===== config.mk =====
export PLATFORM = ihp-sg13g2
export DESIGN_NAME = fetch_stage
export DESIGN_NICKNAME = d
export VERILOG_FILES = /design/src/rtl/fetch_stage.sv
export SDC_FILE = /design/constraint.sdc
export NUM_CORES = 1
export LEC_CHECK = 0
export BUFFER_PORTS_ARGS = -buffer_cell sg13g2_buf_2
export CAP_MARGIN = 20
export CORE_MARGIN = 24
export CORE_UTILIZATION = 30
export CTS_BUF_LIST = sg13g2_buf_16
export DETAILED_ROUTE_END_ITERATION = 6
export PLACE_DENSITY_LB_ADDON = 0.12
export SYNTH_ARGS = -nofsm -noshare
export SYNTH_HDL_FRONTEND = slang
export SYNTH_SLANG_ARGS = --single-unit

===== constraint.sdc =====
create_clock -name clk -period 10.2 [get_ports clk]
set_input_delay 2.04 -clock clk [delete_from_list [all_inputs] [get_ports clk]]
set_output_delay 2.04 -clock clk [all_outputs]
set_load 0.02 [all_outputs]

===== src/rtl/fetch_stage.sv =====
// LEGv8 instruction fetch stage with IF/ID register, one-entry skid buffer and branch redirect.
// Optional misaligned-branch fault: define FETCH_ALIGN_CHECK_EN.
//
// state | meaning
// FETCH | requesting imem_addr=pc; acked words go to IF/ID (or to buffer under stall)
// HELD  | one fetched word waits in the skid buffer for the stall to drop; no request
// FAULT | misaligned branch seen; halted until reset
module fetch_stage #(
   parameter int                ADDR_W   = 64,
   parameter logic [ADDR_W-1:0] RESET_PC = '0
) (
   input  logic              clk,
   input  logic              rst,
   output logic [ADDR_W-1:0] imem_addr,
   output logic              imem_req,
   input  logic              imem_ack,
   input  logic [31:0]       imem_rdata,
   input  logic              stall,
   input  logic              branch_taken,
   input  logic [ADDR_W-1:0] branch_target,
   output logic              if_id_valid,
   output logic [31:0]       if_id_instr,
   output logic [ADDR_W-1:0] if_id_pc,
   output logic [10:0]       if_id_opcode,
   output logic              misalign_fault
);

   typedef enum logic [1:0] {FETCH, HELD, FAULT} state_t;

   state_t            state, state_nx;
   logic [ADDR_W-1:0] pc, pc_nx;
   logic [ADDR_W-1:0] if_id_pc_nx;
   logic [31:0]       if_id_instr_nx;
   logic              if_id_valid_nx;
   logic [31:0]       buf_instr, buf_instr_nx;
   logic [ADDR_W-1:0] buf_pc, buf_pc_nx;
   logic              fault_q, fault_nx;
   logic              target_bad;
   logic [ADDR_W-1:0] redirect_pc;

   assign redirect_pc = {branch_target[ADDR_W-1:2], 2'b00};

`ifdef FETCH_ALIGN_CHECK_EN
   assign target_bad     = (branch_target[1:0] != 2'b00);
   assign misalign_fault = fault_q;
`else
   assign target_bad     = 1'b0;
   assign misalign_fault = 1'b0;
`endif

   assign imem_addr    = pc;
   assign imem_req     = (state == FETCH) && !rst;
   assign if_id_opcode = if_id_instr[31:21];

   always_ff @(posedge clk or posedge rst) begin
      if (rst) begin
         state       <= FETCH;
         pc          <= RESET_PC;
         if_id_valid <= 1'b0;
         if_id_instr <= '0;
         if_id_pc    <= '0;
         buf_instr   <= '0;
         buf_pc      <= '0;
         fault_q     <= 1'b0;
      end else begin
         state       <= state_nx;
         pc          <= pc_nx;
         if_id_valid <= if_id_valid_nx;
         if_id_instr <= if_id_instr_nx;
         if_id_pc    <= if_id_pc_nx;
         buf_instr   <= buf_instr_nx;
         buf_pc      <= buf_pc_nx;
         fault_q     <= fault_nx;
      end
   end

   always_comb begin
      state_nx       = state;
      pc_nx          = pc;
      if_id_valid_nx = if_id_valid;
      if_id_instr_nx = if_id_instr;
      if_id_pc_nx    = if_id_pc;
      buf_instr_nx   = buf_instr;
      buf_pc_nx      = buf_pc;
      fault_nx       = fault_q;

      case (state)
         FETCH: begin
            if (branch_taken) begin
               if_id_valid_nx = 1'b0;
               if_id_instr_nx = '0;
               if (target_bad) begin
                  fault_nx = 1'b1;
                  state_nx = FAULT;
               end else begin
                  pc_nx = redirect_pc;
               end
            end else if (imem_ack) begin
               pc_nx = pc + ADDR_W'(4);
               if (stall) begin
                  buf_instr_nx = imem_rdata;
                  buf_pc_nx    = pc;
                  state_nx     = HELD;
               end else begin
                  if_id_valid_nx = 1'b1;
                  if_id_instr_nx = imem_rdata;
                  if_id_pc_nx    = pc;
               end
            end else if (!stall) begin
               if_id_valid_nx = 1'b0;
               if_id_instr_nx = '0;
            end
         end
         HELD: begin
            if (branch_taken) begin
               if_id_valid_nx = 1'b0;
               if_id_instr_nx = '0;
               if (target_bad) begin
                  fault_nx = 1'b1;
                  state_nx = FAULT;
               end else begin
                  pc_nx    = redirect_pc;
                  state_nx = FETCH;
               end
            end else if (!stall) begin
               if_id_valid_nx = 1'b1;
               if_id_instr_nx = buf_instr;
               if_id_pc_nx    = buf_pc;
               state_nx       = FETCH;
            end
         end
         FAULT: begin
            state_nx = FAULT;
         end
         default: state_nx = FETCH;
      endcase
   end

endmodule


# Yosys cells after proc, flatten, opt, wreduce, memory -nomap -nowiden
# Index checks and enable logic that the tools add are counted.
[totals]
ff_bits = 259
in_bits = 101
out_inout_bits = 174
elab_cells = 61
[classes]
add_sub_neg = 1
n_eq_ne = 13
muxes = 29
n_bitwise = 1
reduce_logical = 10
[op_table]
columns = ["operator", "count"]
rows = [
  ["64-bit 2-to-1 mux", 8],
  ["64-bit one-hot mux with 2 select lines", 2],
  ["32-bit 2-to-1 mux", 6],
  ["64-bit by 3-bit adder with 64-bit output (second input constant)", 1],
  ["32-bit one-hot mux with 2 select lines", 1],
  ["2-bit inequality test (second input constant)", 7],
  ["2-bit 2-to-1 mux", 5],
  ["3-bit inequality test (second input constant)", 3],
  ["4-bit AND reduction", 2],
  ["2-bit one-hot mux with 3 select lines", 1],
  ["3-bit AND reduction", 2],
  ["6-bit AND reduction", 1],
  ["1-bit 2-to-1 mux", 5],
  ["4-bit inequality test (second input constant)", 1],
  ["2-bit by 1-bit equality test with 1-bit output (second input constant)", 1],
  ["2-bit equality test (second input constant)", 1],
  ["2-bit logical NOT", 1],
  ["1-bit one-hot mux with 2 select lines", 1],
  ["2-bit AND reduction", 1],
  ["2-bit nonzero test", 1],
  ["1-bit logical AND", 1],
  ["1-bit logical NOT", 1],
  ["1-bit NOT", 1],
]

# Longest topological paths before layout
[logic_depth]
depth_word = 4
mapped_depth = 11

# Least setup slack after synthesis
# Ideal clock, no wire load.
[synth_timing]
path_kind = "input to output"
startpoint = "in rst"
endpoint = "out imem_req"
arrival_time_ns = 2.259
required_time_ns = 8.160
slack_ns = 5.901
cell_stages = 1
n_path_buf = 0
path_cell_list = "nor3_1"
[synth_between]
elab_chain_len = 2
[synth_rtl]
columns = ["item", "line_no", "rtl"]
rows = [
  ["from (decl)", "13", "input logic rst,"],
  ["1-bit logical NOT (no source line)", "n/a", ""],
  ["1-bit logical AND", "52", "assign imem_req = (state == FETCH) && !rst;"],
  ["to (decl)", "15", "output logic imem_req,"],
]
# No other way between the ends.

# Worst setup path after layout
# Same ends and word-level chain as after synthesis.

==> reports/results.ini <==
[pwr]
pwr-share-comb_pct = 13.8
cellInternalPower_mw = 2.34
irDropWorstVdd_mv = 1.65
power.total_mw = 2.97
power_density_mw_per_mm2 = 112
p_switching_mw = 0.627
p_sw_share_pct = 21.1
seq_power_share_pct = 55.9
p_clk_share_pct = 30.3
p_leak_nw = 3080

[synthesis]
netlist_area_mm2 = 0.0224
synth-seq-cells = 253
ys_seq_area_share_pct = 55.4
yosysUniqueCellTypes = 34
synth_top_area_cell = dfrbpq_1
synth_top_area_share_pct = 55.4
ys.flop_type = dfrbpq_1
yosysWarnings = 1
synth_area_leaders = dfrbpq_1 55%, mux2_1 11%, a21oi_1 5.2%, nor2_1 4.0%, o21ai_1 3.0%
avgSynthCellArea_um2 = 18.5
synthCells = 1208

[drt]
vias = 9882
antenna_left = 0
drt_iter0_drc = 495
drc = 0
drt_first_pass_iters = 4
finalWirelength_um = 59600
routedWlPerCell_um = 38.8
routed_via_density = 6.44

[die]
num_io_pins = 275
dieArea_mm2 = 0.103
die-height_um = 321
initial_utilization_pct = 30.5
core_area_mm2 = 0.0733
taps = 0
die_w_um = 321
rows = 71

[placement]
hpwl_um = 47300
place_area_mm2 = 0.0247
port_buffers = 267
placed_cells = 1492
globalplace.congestion = 0.555

[final_layout]
drive_gt1_share_pct = 21.4
fillerInstances = 4634
multiInputGateArea_mm2 = 0.00867
design_area_mm2 = 0.0266
mostFrequentLayoutCells = 267 x buf_2, 253 x dfrbpq_1, 143 x buf_1
nets = 1636
regArea_mm2 = 0.0124
layout.cells.non_filler = 1534
diodes = 0
mostFrequentLayoutCell = buf_2
synthToLayoutAreaGrowth_pct = 18.9

[worst_hold_path]
min_to = buf_pc[51]
hp-class = reg -> reg
hold_start = buf_pc[51]
whs_path_depth = 2

[timing]
finClkSkew_ns = 0.00565
report.final.setup_viol = 0
finalSetupTns_ns = 0
tightest_slew_ns = 0.615
hold_viol = 0
slew_headroom_pct = 75.5
report.final.slew_viol_count = 0
fmax_mhz = 228
min_period_over_period_pct = 43.0
period_needed_ns = 4.39
drv_fanout = 0
rsz0062_at_grt = no

[worst_setup_path]
rr_endpoint = if_id_pc[22]
worstPathMaxFanout = 2
worstPathArrival_ns = 2.35
timing.rr.start = state[1]
r2r_slack_ns = 7.80
ff2ff_path_depth = 8
end_kind = primary output
critPathKind = in -> out
cp.required_ns = 8.16
startpoint_type = input port

[global_routing]
grt_start_max_net_pins = 9
grt-ovfl-total = 0
grt_util_all_layers_pct = 7.47
grt_pass1_wl_um = 86800
grt_pass1_vias = 10900
antenna_found_initial = 0

[clocking]
postCtsSetupBuffers = 0
cts_tree = done
ctsHoldBuffers = 0
cts_max_level = 3
clk_path_buf_depth = 3
cts.sinks = 253
clk_pin_slew_worst_paths_ns = 0.02
ctsResizeCount = 0
clock_latency_ns = 0.26
clockRootBuffer = buf_16
cts_inserted_buffers = 41

[run]
maxCapViolCount = 0

[run_status]
outcome = complete, no violations

-- layer usage --
metal | vias to the layer above | wire length [µm] | track usage (%)
Metal1 | 5094 | - | -
Metal2 | 4687 | 30100 | 17.1
Metal4 | 6 | 418 | 0.00412
Metal5 | - | 24 | 0
Metal3 | 95 | 29100 | 13.1
-- area by class of cell --
| type | count | share of cell area [%] |
|---|---|---|
| Sequential cell | 253 | 46.6 |
| Multi-Input combinational cell | 790 | 32.6 |
| Timing Repair Buffer | 410 | 13.0 |
| Clock buffer | 41 | 6.99 |
| Inverter | 34 | 0.695 |
| Tie cell | 5 | 0.136 |
| Clock inverter | 1 | 0.0409 |
-- worst max-delay path, cell delays in order --
cell and delay [ns]:
buf_2 0.06, nor3_1 0.09, buf_2 0.16
-- kinds of logic after synthesis --
family                 after synthesis  synth area share (%)
AND/OR/NAND/NOR                    360                  14.5
flip-flops                         253                  55.4
other                                1                0.0324
multiplexers                       141                  11.4
AO/OA/AOI/OAI                      289                  12.8
buffers and inverters              164                  5.89
-- flip-flops by register name (all words and copies together) (netlist names) --
| register | cells |
|---|---|
| if_id_valid | 1 |
| imem_addr | 62 |
| state | 2 |
| if_id_instr | 32 |
| buf_instr | 32 |
| buf_pc | 62 |
| if_id_pc | 62 |
-- power groups by stage --
| stage | clock [mW] | sequential [mW] | combinational (mW) |
|---|---|---|---|
| floorplan | 0 | 1.72 | 0.204 |
| global placement | 0 | 1.67 | 0.419 |
| detailed placement | 0 | 1.67 | 0.418 |
| CTS | 0.912 | 1.66 | 0.420 |
| global route | 0.947 | 1.68 | 0.454 |
| finish | 0.900 | 1.66 | 0.408 |
-- how the worst max path moves through the flow --
stage,startpoint,to
global placement,branch_taken,buf_pc[40]
global route,rst,imem_req
finish,rst,imem_req
detailed placement,branch_taken,buf_pc[40]
CTS,rst,imem_req
floorplan,rst,buf_instr[0]
-- stage by stage --
step	util (%)	hold WS [ns]	worst slack, ns
floorplan	-	0.262	3.68
global placement	33.8	0.272	5.80
detailed placement	33.8	0.275	5.79
CTS	36.3	0.282	5.83
global route	36.3	0.299	5.78
finish	36.3	0.278	5.81
-- Yosys cell counts (16+ instances only) --
cell type / n
dfrbpq_1: 253
mux2_1: 140
a21oi_1: 128
nor2_1: 122
buf_1: 88
o21ai_1: 73
nand2_1: 65
a22oi_1: 55
inv_1: 34
nand3_1: 29
buf_2: 28
and2_1: 26
nand4_1: 19
a21o_1: 17
a221oi_1: 16
(Power assumes the default switching activity.)
